`config.mk`:
```
export PLATFORM = asap7
export DESIGN_NAME = cache_tag_lookup
export DESIGN_NICKNAME = d
export VERILOG_FILES = /design/src/rtl/cache_tag_lookup_pkg.sv /design/src/rtl/cache_tag_lookup_tag_match4.sv /design/src/rtl/cache_tag_lookup.sv
export SDC_FILE = /design/constraint.sdc
export NUM_CORES = 1
export LEC_CHECK = 0
export ABC_AREA = 1
export BUFFER_PORTS_ARGS = -buffer_cell BUFx2_ASAP7_75t_R
export CORE_ASPECT_RATIO = 1.75
export CORE_UTILIZATION = 45
export CORNER = TC
export DETAILED_ROUTE_END_ITERATION = 8
export GPL_ROUTABILITY_DRIVEN = 0
export SLEW_MARGIN = 30
export SYNTH_ARGS = -nofsm -noshare
export SYNTH_HDL_FRONTEND = slang
export SYNTH_HIERARCHICAL = 1
export SYNTH_MINIMUM_KEEP_SIZE = 0
export SYNTH_SLANG_ARGS = --single-unit
export TNS_END_PERCENT = 20
```
`constraint.sdc`:
```
# times in ps, capacitances in fF
create_clock -name clk -period 1280 [get_ports clk]
set_clock_uncertainty 5 [all_clocks]
set_input_delay 128 -clock clk [delete_from_list [all_inputs] [get_ports clk]]
set_output_delay 128 -clock clk [all_outputs]
set_load 0.5 [all_outputs]
```
`src/rtl/cache_tag_lookup_pkg.sv`:
```
// Shared types for the cache tag lookup stage: way index, state encoding, default geometry.
// TAG_FLUSH_EN adds the FLUSH state to the encoding.
package cache_pkg;
   localparam int WAYS      = 4;
   localparam int DEF_SETS  = 16;
   localparam int DEF_TAG_W = 20;

   typedef logic [1:0] way_t;

   typedef enum logic [2:0] {
      LK_IDLE,
      LK_LOOKUP,
      LK_ALLOC,
      LK_FILL_REQ,
      LK_FILL_WAIT,
      LK_RESP
`ifdef TAG_FLUSH_EN
      , LK_FLUSH
`endif
   } lk_state_t;
endpackage

```
`src/rtl/cache_tag_lookup_tag_match4.sv`:
```
// Combinational 4-way tag compare plus first-invalid-way search for one set.
module tag_match4
   import cache_pkg::*;
#(
   parameter int TAG_W = DEF_TAG_W
) (
   input  logic [WAYS-1:0][TAG_W-1:0] tags,
   input  logic [WAYS-1:0]            valid,
   input  logic [TAG_W-1:0]           tag,
   output logic                       hit,
   output way_t                       hit_way,
   output logic                       has_invalid,
   output way_t                       first_invalid_way
);

   // Walk from the top way down so the lowest index is written last and wins.
   always_comb begin
      hit               = 1'b0;
      hit_way           = '0;
      has_invalid       = 1'b0;
      first_invalid_way = '0;
      for (int w = WAYS - 1; w >= 0; w--) begin
         if (valid[w] && (tags[w] == tag)) begin
            hit     = 1'b1;
            hit_way = way_t'(w);
         end
         if (!valid[w]) begin
            has_invalid       = 1'b1;
            first_invalid_way = way_t'(w);
         end
      end
   end

endmodule

```
`src/rtl/cache_tag_lookup.sv`:
```
// Tag/valid lookup and miss allocation for a 4-way set-associative cache, driving the PLRU.
// TAG_FLUSH_EN adds flush_req/flush_busy and a one-set-per-cycle invalidate sweep.
module cache_tag_lookup
   import cache_pkg::*;
#(
   parameter  int SETS  = DEF_SETS,
   parameter  int TAG_W = DEF_TAG_W,
   localparam int SET_W = $clog2(SETS)
) (
   input  logic             clk,
   input  logic             rst_n,
   input  logic             req_valid,
   output logic             req_ready,
   input  logic [TAG_W-1:0] req_tag,
   input  logic [SET_W-1:0] req_set,
   output logic             rsp_valid,
   output logic             rsp_hit,
   output way_t             rsp_way,
   output logic [SET_W-1:0] lru_set,
   output logic             lru_acc_valid,
   output way_t             lru_acc_way,
   output logic             lru_vic_req,
   input  way_t             lru_vic_way,
   output logic             fill_req_valid,
   input  logic             fill_req_ready,
   output logic [TAG_W-1:0] fill_req_tag,
   output logic [SET_W-1:0] fill_req_set,
   output way_t             fill_req_way,
`ifdef TAG_FLUSH_EN
   input  logic             flush_req,
   output logic             flush_busy,
`endif
   input  logic             fill_done
);

   lk_state_t                          state_q, state_d;
   logic [TAG_W-1:0]                   tag_q, tag_d;
   logic [SET_W-1:0]                   set_q, set_d;
   way_t                               way_q, way_d;
   logic                               hit_q, hit_d;
   logic [SETS-1:0][WAYS-1:0]          valid_q, valid_d;
   logic [SETS-1:0][WAYS-1:0][TAG_W-1:0] tags_q, tags_d;
`ifdef TAG_FLUSH_EN
   logic [SET_W-1:0]                   flush_cnt_q, flush_cnt_d;
`endif

   logic m_hit, m_has_inv;
   way_t m_hit_way, m_inv_way;

   tag_match4 #(.TAG_W(TAG_W)) u_match (
      .tags              (tags_q[set_q]),
      .valid             (valid_q[set_q]),
      .tag               (tag_q),
      .hit               (m_hit),
      .hit_way           (m_hit_way),
      .has_invalid       (m_has_inv),
      .first_invalid_way (m_inv_way)
   );

   always_comb begin
      state_d        = state_q;
      tag_d          = tag_q;
      set_d          = set_q;
      way_d          = way_q;
      hit_d          = hit_q;
      valid_d        = valid_q;
      tags_d         = tags_q;
      req_ready      = 1'b0;
      rsp_valid      = 1'b0;
      rsp_hit        = 1'b0;
      rsp_way        = '0;
      lru_set        = '0;
      lru_acc_valid  = 1'b0;
      lru_acc_way    = '0;
      lru_vic_req    = 1'b0;
      fill_req_valid = 1'b0;
      fill_req_tag   = '0;
      fill_req_set   = '0;
      fill_req_way   = '0;
`ifdef TAG_FLUSH_EN
      flush_busy     = 1'b0;
      flush_cnt_d    = flush_cnt_q;
`endif
      case (state_q)
         LK_IDLE: begin
            req_ready = 1'b1;
            if (req_valid) begin
               tag_d   = req_tag;
               set_d   = req_set;
               state_d = LK_LOOKUP;
            end
`ifdef TAG_FLUSH_EN
            if (flush_req) begin
               req_ready   = 1'b0;
               flush_cnt_d = '0;
               state_d     = LK_FLUSH;
            end
`endif
         end
         LK_LOOKUP: begin
            lru_set = set_q;
            if (m_hit) begin
               lru_acc_valid = 1'b1;
               lru_acc_way   = m_hit_way;
               way_d         = m_hit_way;
               hit_d         = 1'b1;
               state_d       = LK_RESP;
            end else begin
               state_d = LK_ALLOC;
            end
         end
         LK_ALLOC: begin
            // The PLRU updates itself on a victim request, so no access strobe then.
            lru_set = set_q;
            hit_d   = 1'b0;
            if (m_has_inv) begin
               lru_acc_valid = 1'b1;
               lru_acc_way   = m_inv_way;
               way_d         = m_inv_way;
            end else begin
               lru_vic_req = 1'b1;
               way_d       = lru_vic_way;
            end
            valid_d[set_q][way_d] = 1'b0;
            state_d = LK_FILL_REQ;
         end
         LK_FILL_REQ: begin
            fill_req_valid = 1'b1;
            fill_req_tag   = tag_q;
            fill_req_set   = set_q;
            fill_req_way   = way_q;
            if (fill_req_ready) state_d = LK_FILL_WAIT;
         end
         LK_FILL_WAIT: begin
            if (fill_done) begin
               tags_d[set_q][way_q]  = tag_q;
               valid_d[set_q][way_q] = 1'b1;
               state_d               = LK_RESP;
            end
         end
         LK_RESP: begin
            rsp_valid = 1'b1;
            rsp_hit   = hit_q;
            rsp_way   = way_q;
            state_d   = LK_IDLE;
         end
`ifdef TAG_FLUSH_EN
         LK_FLUSH: begin
            flush_busy           = 1'b1;
            valid_d[flush_cnt_q] = '0;
            flush_cnt_d          = flush_cnt_q + 1'b1;
            if (flush_cnt_q == SET_W'(SETS - 1)) state_d = LK_IDLE;
         end
`endif
         default: state_d = LK_IDLE;
      endcase
   end

   always_ff @(posedge clk or negedge rst_n) begin
      if (!rst_n) begin
         state_q     <= LK_IDLE;
         tag_q       <= '0;
         set_q       <= '0;
         way_q       <= '0;
         hit_q       <= 1'b0;
         valid_q     <= '0;
`ifdef TAG_FLUSH_EN
         flush_cnt_q <= '0;
`endif
      end else begin
         state_q     <= state_d;
         tag_q       <= tag_d;
         set_q       <= set_d;
         way_q       <= way_d;
         hit_q       <= hit_d;
         valid_q     <= valid_d;
`ifdef TAG_FLUSH_EN
         flush_cnt_q <= flush_cnt_d;
`endif
      end
   end

   // Tag contents are qualified by valid bits, so they need no reset.
   always_ff @(posedge clk) begin
      tags_q <= tags_d;
   end

endmodule

```
`asap7_excerpts/config.mk`:
```
# Excerpt of asap7/config.mk
# The design's config.mk overrides what is set with ?=.
export DONT_USE_CELLS          = *x1p*_ASAP7* *xp*_ASAP7*
export DONT_USE_CELLS          += SDF* ICG*
export IO_PLACER_H             ?= M4
export IO_PLACER_V             ?= M5
export MIN_ROUTING_LAYER       ?= M2
export MIN_CLK_ROUTING_LAYER   ?= M4
export MAX_ROUTING_LAYER       ?= M7
```
`asap7_excerpts/tech.lef`:
```
# Excerpt of asap7/lef/asap7_tech_1x_201209.lef
LAYER M2
  TYPE ROUTING ;
  DIRECTION HORIZONTAL ;
  WIDTH 0.018 ;
  PITCH 0.045 0.036 ;
END M2
LAYER M3
  TYPE ROUTING ;
  DIRECTION VERTICAL ;
  PITCH 0.036 ;
  WIDTH 0.018 ;
END M3
LAYER M4
  TYPE ROUTING ;
  DIRECTION HORIZONTAL ;
  PITCH 0.048 ;
  WIDTH 0.024 ;
END M4
LAYER M5
  TYPE ROUTING ;
  DIRECTION VERTICAL ;
  PITCH 0.048 ;
  WIDTH 0.024 ;
END M5
LAYER M6
  TYPE ROUTING ;
  DIRECTION HORIZONTAL ;
  PITCH 0.064 ;
  WIDTH 0.032 ;
END M6
LAYER M7
  TYPE ROUTING ;
  DIRECTION VERTICAL ;
  PITCH 0.064 ;
  WIDTH 0.032 ;
  TYPE ROUTING ;
  DIRECTION VERTICAL ;
END M7
# Excerpt of asap7/lef/asap7sc7p5t_28_R_1x_220121a.lef
SITE asap7sc7p5t
  CLASS CORE ;
  SIZE 0.054 BY 0.270 ;
END asap7sc7p5t
```
`asap7_excerpts/setRC.tcl`:
```
# Excerpt of asap7/setRC.tcl
# kohm/um and fF/um, for estimates until the routed wires are extracted.
set_layer_rc -layer M2 -resistance 4.62311E-02 -capacitance 1.84542E-01
set_layer_rc -layer M3 -resistance 3.63251E-02 -capacitance 1.53955E-01
set_layer_rc -layer M4 -resistance 2.03083E-02 -capacitance 1.89434E-01
set_layer_rc -layer M5 -resistance 1.93005E-02 -capacitance 1.71593E-01
set_layer_rc -layer M6 -resistance 1.18619E-02 -capacitance 1.76146E-01
set_layer_rc -layer M7 -resistance 1.25311E-02 -capacitance 1.47030E-01
set_wire_rc -signal -resistance 3.23151E-02 -capacitance 1.73323E-01
set_wire_rc -clock -resistance 5.13971E-02 -capacitance 1.44549E-01
```
`asap7_excerpts/cells.lib`:
```
/* Excerpt of the cell library that the flow read, with its values unchanged. It holds, for a
   selection of cell families, the type with the most instances after synthesis. Some cells of the
   worst setup path after synthesis are included. Delay tables are given for some arcs of that path.
   Units and nominal conditions, the same in each file, are given once. Other cells, attributes and
   tables are omitted. */
/* asap7/lib/NLDM/asap7sc7p5t_AO_RVT_TT_nldm_211120.lib.gz */
library (asap7sc7p5t_AO_RVT_TT_nldm_211120) {
  delay_model : table_lookup;
  capacitive_load_unit (1,ff);
  leakage_power_unit : "1pW";
  time_unit : "1ps";
  voltage_unit : "1V";
  nom_temperature : 25;
  nom_voltage : 0.7;
  operating_conditions (PVT_0P7V_25C) {
    process : 1;
    temperature : 25;
    voltage : 0.7;
  }
  cell (AO21x1_ASAP7_75t_R) {
    area : 0.08748;
    leakage_power () {
      value : 121.333;
    }
    pin (Y) {
      direction : output;
      function : "(A1 * A2) + (B)";
    }
    pin (A1) {
      direction : input;
      capacitance : 0.556025;
    }
    pin (A2) {
      direction : input;
      capacitance : 0.57002;
    }
    pin (B) {
      direction : input;
      capacitance : 0.570737;
    }
  }
}
/* asap7/lib/NLDM/asap7sc7p5t_INVBUF_RVT_TT_nldm_220122.lib.gz */
library (asap7sc7p5t_INVBUF_RVT_TT_nldm_211120) {
  lu_table_template (delay_template_7x7_x1) {
    variable_1 : input_net_transition;
    variable_2 : total_output_net_capacitance;
  }
  cell (BUFx3_ASAP7_75t_R) {
    area : 0.08748;
    pin (Y) {
      direction : output;
      function : "A";
      timing () {
        related_pin : "A";
        timing_sense : positive_unate;
        timing_type : combinational;
        cell_fall (delay_template_7x7_x1) {
          index_1 ("5, 10, 20, 40, 80, 160, 320");
          index_2 ("1.44, 2.88, 5.76, 11.52, 23.04, 46.08, 92.16");
          values ( \
            "16.6395, 18.8667, 22.6254, 29.2754, 41.9648, 67.0208, 116.975", \
            "18.3329, 20.5664, 24.3236, 30.9962, 43.6936, 68.7655, 118.733", \
            "22.0225, 24.2364, 27.9728, 34.4761, 47.1618, 72.2073, 122.171", \
            "28.2286, 30.5576, 34.4179, 41.1153, 53.6814, 78.6843, 128.637", \
            "36.802, 39.3076, 43.3931, 50.3196, 63.009, 88.0221, 137.98", \
            "48.5232, 51.374, 55.7983, 62.9923, 75.8811, 100.929, 150.946", \
            "64.3952, 67.6884, 72.6856, 80.5673, 93.6845, 118.575, 168.232" \
          );
        }
      }
    }
    pin (A) {
      direction : input;
      capacitance : 0.62959;
    }
  }
  cell (INVx1_ASAP7_75t_R) {
    area : 0.04374;
    leakage_power () {
      value : 51.1588;
    }
    pin (Y) {
      direction : output;
      function : "!A";
    }
    pin (A) {
      direction : input;
      capacitance : 0.619928;
    }
  }
  cell (INVx2_ASAP7_75t_R) {
    area : 0.05832;
    pin (Y) {
      direction : output;
      function : "!A";
      timing () {
        related_pin : "A";
        timing_sense : negative_unate;
        timing_type : combinational;
        cell_fall (delay_template_7x7_x1) {
          index_1 ("5, 10, 20, 40, 80, 160, 320");
          index_2 ("1.44, 2.88, 5.76, 11.52, 23.04, 46.08, 92.16");
          values ( \
            "5.72438, 8.12161, 12.8499, 22.1735, 40.862, 78.2716, 153.012", \
            "7.30973, 9.83937, 14.5092, 23.8839, 42.5137, 79.938, 154.639", \
            "9.59509, 12.9774, 18.1067, 27.4291, 46.1422, 83.5147, 158.124", \
            "12.5998, 17.2747, 24.2315, 34.7631, 53.3924, 90.5851, 165.239", \
            "16.4394, 22.9061, 32.6405, 46.77, 67.9027, 104.956, 179.416", \
            "21.1929, 30.1373, 43.4081, 62.7872, 91.71, 134.283, 208.809", \
            "26.7563, 38.9331, 57.5861, 84.5454, 124.127, 182.486, 267.653" \
          );
        }
      }
    }
    pin (A) {
      direction : input;
      capacitance : 1.19281;
    }
  }
}
/* asap7/lib/NLDM/asap7sc7p5t_SIMPLE_RVT_TT_nldm_211120.lib.gz */
library (asap7sc7p5t_SIMPLE_RVT_TT_nldm_211120) {
  lu_table_template (delay_template_7x7_x1) {
    variable_1 : input_net_transition;
    variable_2 : total_output_net_capacitance;
  }
  cell (NOR2x1_ASAP7_75t_R) {
    area : 0.08748;
    leakage_power () {
      value : 82.0628;
    }
    pin (Y) {
      direction : output;
      function : "(!A * !B)";
      timing () {
        related_pin : "B";
        timing_sense : negative_unate;
        timing_type : combinational;
        cell_rise (delay_template_7x7_x1) {
          index_1 ("5, 10, 20, 40, 80, 160, 320");
          index_2 ("0.72, 1.44, 2.88, 5.76, 11.52, 23.04, 46.08");
          values ( \
            "8.21993, 11.1629, 16.8677, 28.0452, 50.4656, 95.2178, 184.709", \
            "9.71345, 12.7294, 18.3724, 29.6078, 52.0548, 96.8005, 186.4", \
            "12.2779, 15.8252, 21.623, 32.8967, 55.2697, 99.886, 189.438", \
            "15.6756, 20.4139, 27.8606, 39.4473, 61.8779, 106.531, 195.971", \
            "19.9003, 26.358, 36.3008, 51.8688, 75.5422, 120.47, 208.914", \
            "25.2662, 33.8815, 47.4124, 68.0857, 99.8104, 147.629, 237.408", \
            "31.9081, 43.0836, 61.2083, 89.1961, 132.093, 195.567, 292.277" \
          );
        }
      }
    }
    pin (A) {
      direction : input;
      capacitance : 1.00136;
    }
    pin (B) {
      direction : input;
      capacitance : 1.01718;
    }
  }
}
```
Word level (Yosys, flattened, before mapping)
Cells that the tools add are included.
{"block": "totals", "reg_bits": 1374, "out_inout_bits": 40, "elab_cells": 186, "mem_bits_rw": 0, "rom_bits": 0, "memories": 0, "in_bits": 31, "latchBits": 0}
{"block": "op_classes", "eq_ne": 13, "n_bitwise": 3, "div_mod_pow": 0, "reduce_logical": 16, "mul": 0, "shift": 0, "order_cmp": 6, "mux": 63, "n_addsub": 0}
{"operator": "$bwmux W1280", "n": 1}
{"operator": "$bmux W80 S4", "n": 1}
{"operator": "$demux W80 S4", "n": 1}
{"operator": "$mux W80", "n": 2}
{"operator": "$pmux W64 S2", "n": 1}
{"operator": "$eq A20 B20 Y1", "n": 4}
{"operator": "$and A64 B64 Y64", "n": 1}
{"operator": "$mux W64", "n": 1}
{"operator": "$not A64 Y64", "n": 1}
{"operator": "$or A64 B64 Y64", "n": 1}
{"operator": "$demux W20 S2", "n": 1}
{"operator": "$mux W20", "n": 2}
{"operator": "$demux W4 S4", "n": 2}
{"operator": "$mux W2", "n": 15}
{"operator": "$mux W4", "n": 5}
{"operator": "$mux W1", "n": 19}
{"operator": "$bmux W4 S4", "n": 1}
{"operator": "$pmux W3 S5", "n": 1}
{"operator": "$mux W3", "n": 4}
{"operator": "$ne A2 B2 Y1 const B", "n": 4}
{"operator": "$pmux W2 S2", "n": 2}
{"operator": "$reduce_and A2 Y1", "n": 4}
{"operator": "$logic_and A1 B1 Y1", "n": 7}
{"operator": "$eq A3 B2 Y1 const B", "n": 2}
{"operator": "12 further kinds", "n": 18}

Logic depth before layout (Yosys ltp)
{"block": "depth", "ltp_word": 17, "ltp_mapped": 24, "ltp_nobuf": 20}

Modules after synthesis
Netlist, hierarchy kept.
{"module": "cache_tag_lookup", "area_each_um2": 958.722, "seq_area_each_um2": 408.882, "cells_per_inst": 7709, "n_inst": 1}
{"module": "tag_match4", "area_each_um2": 26.273, "seq_area_each_um2": 0.000, "cells_per_inst": 259, "n_inst": 1}

Worst setup path before layout
No wires, ideal clock.
{"block": "synth_timing", "path_type": "register to output", "startpoint": "register set_q[1]", "endpoint": "output port lru_acc_valid", "required_time_ps": 1147.0, "n_path_buf": 4, "path_stages_with_launch": 24, "setup_slack_ps": 669.6, "t_arrival_ps": 477.4, "cell_sequence": "DFFASRHQNx1 -> BUFx3 -> INVx2 -> NOR2x2 -> BUFx3 -> BUFx4f -> BUFx2 -> AOI22x1 -> AOI21x1 -> NOR2x1 -> NAND2x1 -> INVx1 -> NAND2x1 -> NAND2x1 -> NOR2x1 -> NAND2x1 -> NOR2x1 -> NAND3x1 -> INVx2 -> NOR2x2 -> NAND2x2 -> NAND2x1 -> INVx1 -> AO21x1"}
{"block": "synth_via", "elab_chain_len": 10, "word_cells_on_any_way": 23, "classes_between": "eq/ne: 4; mux: 15; reduce/logical: 4"}
{"item": "from (decl)", "line_no": "cache_tag_lookup.sv:38", "rtl": "logic [SET_W-1:0] set_q, set_d;"}
{"item": "from (signal assigned)", "line_no": "cache_tag_lookup.sv:173", "rtl": "set_q <= set_d;"}
{"item": "$bmux W80 S4", "line_no": "cache_tag_lookup.sv:51", "rtl": ".tags (tags_q[set_q]),"}
{"item": "$mux W80 (not written as such)", "line_no": "cache_tag_lookup.sv:51"}
{"item": "$eq A20 B20 Y1", "line_no": "cache_tag_lookup_tag_match4.sv:23", "rtl": "if (valid[w] && (tags[w] == tag)) begin"}
{"item": "$logic_and A1 B1 Y1", "line_no": "cache_tag_lookup_tag_match4.sv:23"}
{"item": "$mux W1 (3 in series)", "line_no": "cache_tag_lookup_tag_match4.sv:23"}
{"item": "$mux W1 (*)", "line_no": "cache_tag_lookup_tag_match4.sv:23"}
{"item": "net m_hit", "line_no": "cache_tag_lookup.sv:47", "rtl": "logic m_hit, m_has_inv;"}
{"item": "$mux W1 (*)", "line_no": "cache_tag_lookup.sv:102", "rtl": "if (m_hit) begin"}
{"item": "$pmux W1 S2 (*)", "line_no": "cache_tag_lookup.sv:84", "rtl": "case (state_q)"}
{"item": "to (decl)", "line_no": "cache_tag_lookup.sv:20", "rtl": "output logic lru_acc_valid,"}
Mark *: on every way through the listed nets, which the timed path passes. The rest lies on a longest branch. The select of a mux whose other input is x is not followed.

Final worst setup path
{"block": "layout_timing", "startpoint": "register set_q[0]", "endpoint": "output port lru_acc_valid"}
Same word-level chain as after synthesis.

Cells and area after synthesis, for the excerpt's cell types
{"cell_type": "NOR2x1", "n": 1486, "total_area_um2": 129.995}
{"cell_type": "INVx1", "n": 1450, "total_area_um2": 63.423}
{"cell_type": "AO21x1", "n": 1315, "total_area_um2": 115.036}
{"cell_type": "BUFx3", "n": 44, "total_area_um2": 3.849}
{"cell_type": "INVx2", "n": 13, "total_area_um2": 0.758}
{"cell_type": "other types (35)", "n": 3660, "total_area_um2": 671.934}
{"cell_type": "all cells", "n": 7968, "total_area_um2": 984.996}

Worst setup path after synthesis, arc by arc
No wires, ideal clock.
{"block": "synth_launch", "path_type": "register to output", "launch_clock_arrival_ps": 0.0}
{"cell_type": "DFFASRHQNx1", "pins": "CLK->QN", "edge_in_out": "rise->fall", "input_slew_ps": 0.0, "output_load_fF": 0.63, "cell_delay_ps": 49.9, "t_out_ps": 49.9}
{"cell_type": "BUFx3", "pins": "A->Y", "edge_in_out": "fall->fall", "input_slew_ps": 20.4, "output_load_fF": 7.64, "cell_delay_ps": 30.2, "t_out_ps": 80.1}
{"cell_type": "INVx2", "pins": "A->Y", "edge_in_out": "fall->rise", "input_slew_ps": 21.6, "output_load_fF": 4.63, "cell_delay_ps": 19.0, "t_out_ps": 99.1}
{"cell_type": "NOR2x2", "pins": "B->Y", "edge_in_out": "rise->fall", "input_slew_ps": 24.4, "output_load_fF": 4.46, "cell_delay_ps": 19.0, "t_out_ps": 118.0}
{"cell_type": "BUFx3", "pins": "A->Y", "edge_in_out": "fall->fall", "input_slew_ps": 23.9, "output_load_fF": 5.81, "cell_delay_ps": 29.3, "t_out_ps": 147.3}
{"cell_type": "BUFx4f", "pins": "A->Y", "edge_in_out": "fall->fall", "input_slew_ps": 17.8, "output_load_fF": 8.46, "cell_delay_ps": 27.6, "t_out_ps": 174.9}
{"cell_type": "BUFx2", "pins": "A->Y", "edge_in_out": "fall->fall", "input_slew_ps": 18.8, "output_load_fF": 10.54, "cell_delay_ps": 39.7, "t_out_ps": 214.6}
{"cell_type": "AOI22x1", "pins": "A1->Y", "edge_in_out": "fall->rise", "input_slew_ps": 39.3, "output_load_fF": 0.96, "cell_delay_ps": 23.0, "t_out_ps": 237.6}
{"cell_type": "AOI21x1", "pins": "A2->Y", "edge_in_out": "rise->fall", "input_slew_ps": 25.9, "output_load_fF": 1.01, "cell_delay_ps": 12.9, "t_out_ps": 250.4}
{"cell_type": "NOR2x1", "pins": "B->Y", "edge_in_out": "fall->rise", "input_slew_ps": 16.2, "output_load_fF": 0.99, "cell_delay_ps": 12.6, "t_out_ps": 263.0}
{"cell_type": "NAND2x1", "pins": "B->Y", "edge_in_out": "rise->fall", "input_slew_ps": 15.3, "output_load_fF": 0.62, "cell_delay_ps": 8.9, "t_out_ps": 271.9}
{"cell_type": "INVx1", "pins": "A->Y", "edge_in_out": "fall->rise", "input_slew_ps": 9.7, "output_load_fF": 2.01, "cell_delay_ps": 13.7, "t_out_ps": 285.6}
{"cell_type": "NAND2x1", "pins": "B->Y", "edge_in_out": "rise->fall", "input_slew_ps": 20.2, "output_load_fF": 0.95, "cell_delay_ps": 11.2, "t_out_ps": 296.8}
{"cell_type": "NAND2x1", "pins": "A->Y", "edge_in_out": "fall->rise", "input_slew_ps": 14.4, "output_load_fF": 0.96, "cell_delay_ps": 14.7, "t_out_ps": 311.6}
{"cell_type": "NOR2x1", "pins": "A->Y", "edge_in_out": "rise->fall", "input_slew_ps": 16.5, "output_load_fF": 0.95, "cell_delay_ps": 13.4, "t_out_ps": 325.0}
{"cell_type": "NAND2x1", "pins": "A->Y", "edge_in_out": "fall->rise", "input_slew_ps": 14.3, "output_load_fF": 0.96, "cell_delay_ps": 14.7, "t_out_ps": 339.7}
{"cell_type": "NOR2x1", "pins": "A->Y", "edge_in_out": "rise->fall", "input_slew_ps": 16.4, "output_load_fF": 1.29, "cell_delay_ps": 14.6, "t_out_ps": 354.3}
{"cell_type": "NAND3x1", "pins": "A->Y", "edge_in_out": "fall->rise", "input_slew_ps": 15.7, "output_load_fF": 2.18, "cell_delay_ps": 19.6, "t_out_ps": 373.9}
{"cell_type": "INVx2", "pins": "A->Y", "edge_in_out": "rise->fall", "input_slew_ps": 32.8, "output_load_fF": 2.04, "cell_delay_ps": 13.3, "t_out_ps": 387.2}
{"cell_type": "NOR2x2", "pins": "B->Y", "edge_in_out": "fall->rise", "input_slew_ps": 14.3, "output_load_fF": 3.78, "cell_delay_ps": 16.0, "t_out_ps": 403.3}
{"cell_type": "NAND2x2", "pins": "A->Y", "edge_in_out": "rise->fall", "input_slew_ps": 24.0, "output_load_fF": 2.03, "cell_delay_ps": 12.1, "t_out_ps": 415.4}
{"cell_type": "NAND2x1", "pins": "A->Y", "edge_in_out": "fall->rise", "input_slew_ps": 12.8, "output_load_fF": 2.79, "cell_delay_ps": 21.6, "t_out_ps": 436.9}
{"cell_type": "INVx1", "pins": "A->Y", "edge_in_out": "rise->fall", "input_slew_ps": 31.5, "output_load_fF": 1.71, "cell_delay_ps": 17.1, "t_out_ps": 454.0}
{"cell_type": "AO21x1", "pins": "B->Y", "edge_in_out": "fall->fall", "input_slew_ps": 18.9, "output_load_fF": 0.50, "cell_delay_ps": 23.4, "t_out_ps": 477.4}
{"block": "synth_capture", "t_arrival_ps": 477.4, "required_time_ps": 1147.0, "setup_slack_ps": 669.6}

==> flow_summary.yaml <==
power_and_ir_drop:
  vdd_ir_drop_max_mv: 2.417
  total_power_mw: 4.310
  p_leak_nw: 946.7
  power_density_mw_per_mm2: 4211
cells_and_area:
  stdcell_area_mm2: 0.001024
  layout-drive-gt1-share_pct: 7.082
  area_growth_pct: 3.932
  num_antenna_cells: 0
  finalCoreUtilization_pct: 47.09
  nNetsFinal: 7790
worst_setup_path:
  start_kind: "register"
  reg2reg_from: "set_q[0]"
  critPathArrivalTime_ps: 857
  cp-end-kind: "output pin"
  cp_max_fo: 48
  required_ps: 1147
  rrSetupSlack_ps: 506
  reg2regPathDepth: 21
  crit_type: "register to output pin"
  rr_endpoint: "way_q[1]"
min_path:
  hold_class: "primary input to async pin"
cts:
  clk_pin_slew_ps: 17
  htreeDepth: 3
  numCtsBuffers: 67
  cts_setup_buffers: 0
  cts_tree: "done"
  numClockSinks: 1374
  cts_max_path_buffers: 3
  cts_root_buffer: "BUFx16f"
  clk_latency_ps: 108
  ctsHoldBuffers: 0
  cts-resized-gates: 0
placed_design:
  place_ws_ps: 442.4
  dpl-instance-area_um2: 975.3
  hpwl_um: 15180
  portBuffers: 70
timing:
  drv_slew: 0
  finalSetupViolCount: 0
  finalSetupTns_ps: 0
  fmax_mhz: 1010
  fin_crit_sh_pct: 77.35
  timing.final.ws_setup_ps: 290.0
  hold_violations: 0
  slew_headroom_pct: 20.64
  period_minus_slack_ps: 990.0
  max_slew.worst_pin.slew_ps: 254.0
  rsz0062_at_grt: "false"
drt:
  antenna_left: 0
  wl_per_cell_um: 2.913
  totalWireLength_um: 24410
  drtIter0Drc: 1318
  firstDrtPassIters: 4
  routed-via-count: 65470
  drc: 0
  vias_per_cell: 7.812
global_routing:
  grt_overflow: 0
  grt_pass1_vias: 57950
  grt_pass1_wl_um: 35200
  grtUsageTotal_pct: 11.97
  grt_max_degree: 88
synthesis:
  syn_area_um2: 985.0
  synth-main-ff-cell: "DFFHQNx1"
  synth_area_per_cell_um2: 0.1236
  ys_types: 40
  yosysTopAreaCellShare_pct: 37.89
  yosysTopAreaCell: "DFFHQNx1"
  syn_inst: 7968
  synth_seq_cells: 1374
  async_flop_share_pct: 6.841
  ys_seq_area_share_pct: 41.51
  synth.area.top_cells: "DFFHQNx1 (38%), NOR2x1 (13%), AO21x1 (12%), AOI22x1 (10%), INVx1 (6.4%)"
  yosysWarningCount: 33
die:
  ios: 71
  die_w_um: 37.37
  die_h_um: 63.89
  die_area_mm2: 0.002387
  core-area_mm2: 0.002174
  start_util_pct: 45.31
  rows: 228
run_status:
  status: "finished clean"
job:
  cap_violations: 0
layout by cell type (no fill, tap or decap), types with 34 or more instances in the layout:
| cell type | instances |
|---|---|
| DFFHQNx1 | 1280 |
| NAND2x2 | 51 |
| NAND3x1 | 34 |
| DFFASRHQNx1 | 94 |
| AO21x1 | 1315 |
| BUFx24 | 82 |
| AND3x1 | 89 |
| AOI21x1 | 348 |
| NAND2x1 | 234 |
| NOR3x1 | 34 |
| OAI21x1 | 70 |
| BUFx3 | 122 |
| TIEHIx1 | 94 |
| BUFx2 | 83 |
| NOR2x1 | 1486 |
| INVx1 | 1448 |
| AOI22x1 | 700 |
cells in the mapped netlist (51+ instances only):
cell type       n
BUFx6f         70
DFFHQNx1     1280
AOI21x1       348
INVx1        1450
NAND2x2        51
NOR2x1       1486
AOI22x1       700
BUFx2         503
AO21x1       1315
AND3x1         89
OAI21x1        70
DFFASRHQNx1    94
NAND2x1       234
metal layers:
layer | wire [um] | vias to the layer above | GRT usage, %
M3 | 13220 | 3038 | 27.76
M6 | 0 | 2 | 0
M5 | 388 | 4 | 1.514
M1 | - | 24690 | -
M4 | 1852 | 187 | 1.610
M2 | 8935 | 37550 | 26.40
M7 | 15 | - | 0.06402
flip-flops by register name, indices dropped and copies added (netlist names):
name,cells
set_q,4
way_q,2
hit_q,1
tags_q,1280
tag_q,20
valid_q,64
state_q,3
report_power, final:
| group | switching (mW) | total (mW) | internal, mW |
|---|---|---|---|
| combinational | 1.26 | 1.73 | 0.466 |
| clock | 0.450 | 1.09 | 0.635 |
| sequential | 0.0638 | 1.50 | 1.43 |
| total | 1.78 | 4.31 | 2.53 |
worst max-delay path: stages (launching register included):
cell and delay [ps]:
DFFASRHQNx1 94, INVx3 30, NOR2x2 70, BUFx10 63, BUFx24 48, BUFx3 62, AOI22x1 28, AOI21x1 17
NOR2x1 23, NAND2x1 18, INVx1 14, AOI22x1 13, NAND2x1 22, NOR2x1 14, NAND2x1 17, NOR3x1 24
NOR2x2 23, NAND2x2 15, NAND2x1 27, INVx1 20, AO21x1 25, BUFx2 19
stage by stage:
step,instances,hold WS (ps)
2_1_floorplan,8061,49.82
3_3_place_gp,8211,51.46
3_5_place_dp,8225,51.86
4_1_cts,8344,17.22
5_1_grt,8380,35.38
6_report,8380,40.42
how the worst max path moves through the flow:
stage	startpoint	endpoint	depth (start not counted)
finish	set_q[0]	lru_acc_valid	21
global route	set_q[0]	lru_acc_valid	22
CTS	set_q[1]	lru_acc_valid	20
detailed placement	set_q[1]	lru_acc_valid	19
global placement	set_q[1]	lru_acc_valid	20
floorplan	set_q[1]	lru_acc_valid	23
layout make-up:
| cell class | instances | area, um^2 |
|---|---|---|
| fillers | 11090 | 1150 |
| multi-input cells | 4481 | 457.4 |
| flip-flops and latches | 1374 | 408.9 |
| inverters | 1472 | 64.95 |
| clock buffers | 107 | 36.33 |
| repair buffers | 269 | 34.37 |
| well taps | 571 | 16.65 |
| tie cells | 94 | 4.112 |
| clock inverters | 12 | 1.021 |
cells by family after synthesis:
| family | Yosys count | share of synthesized area [%] |
|---|---|---|
| buf+inv | 2112 | 12.05 |
| xor+xnor | 23 | 0.3819 |
| compound gates | 2476 | 27.53 |
| flops | 1374 | 41.51 |
| simple gates | 1982 | 18.52 |
| other cells | 1 | 0.004441 |
(Power assumes the default switching activity.)
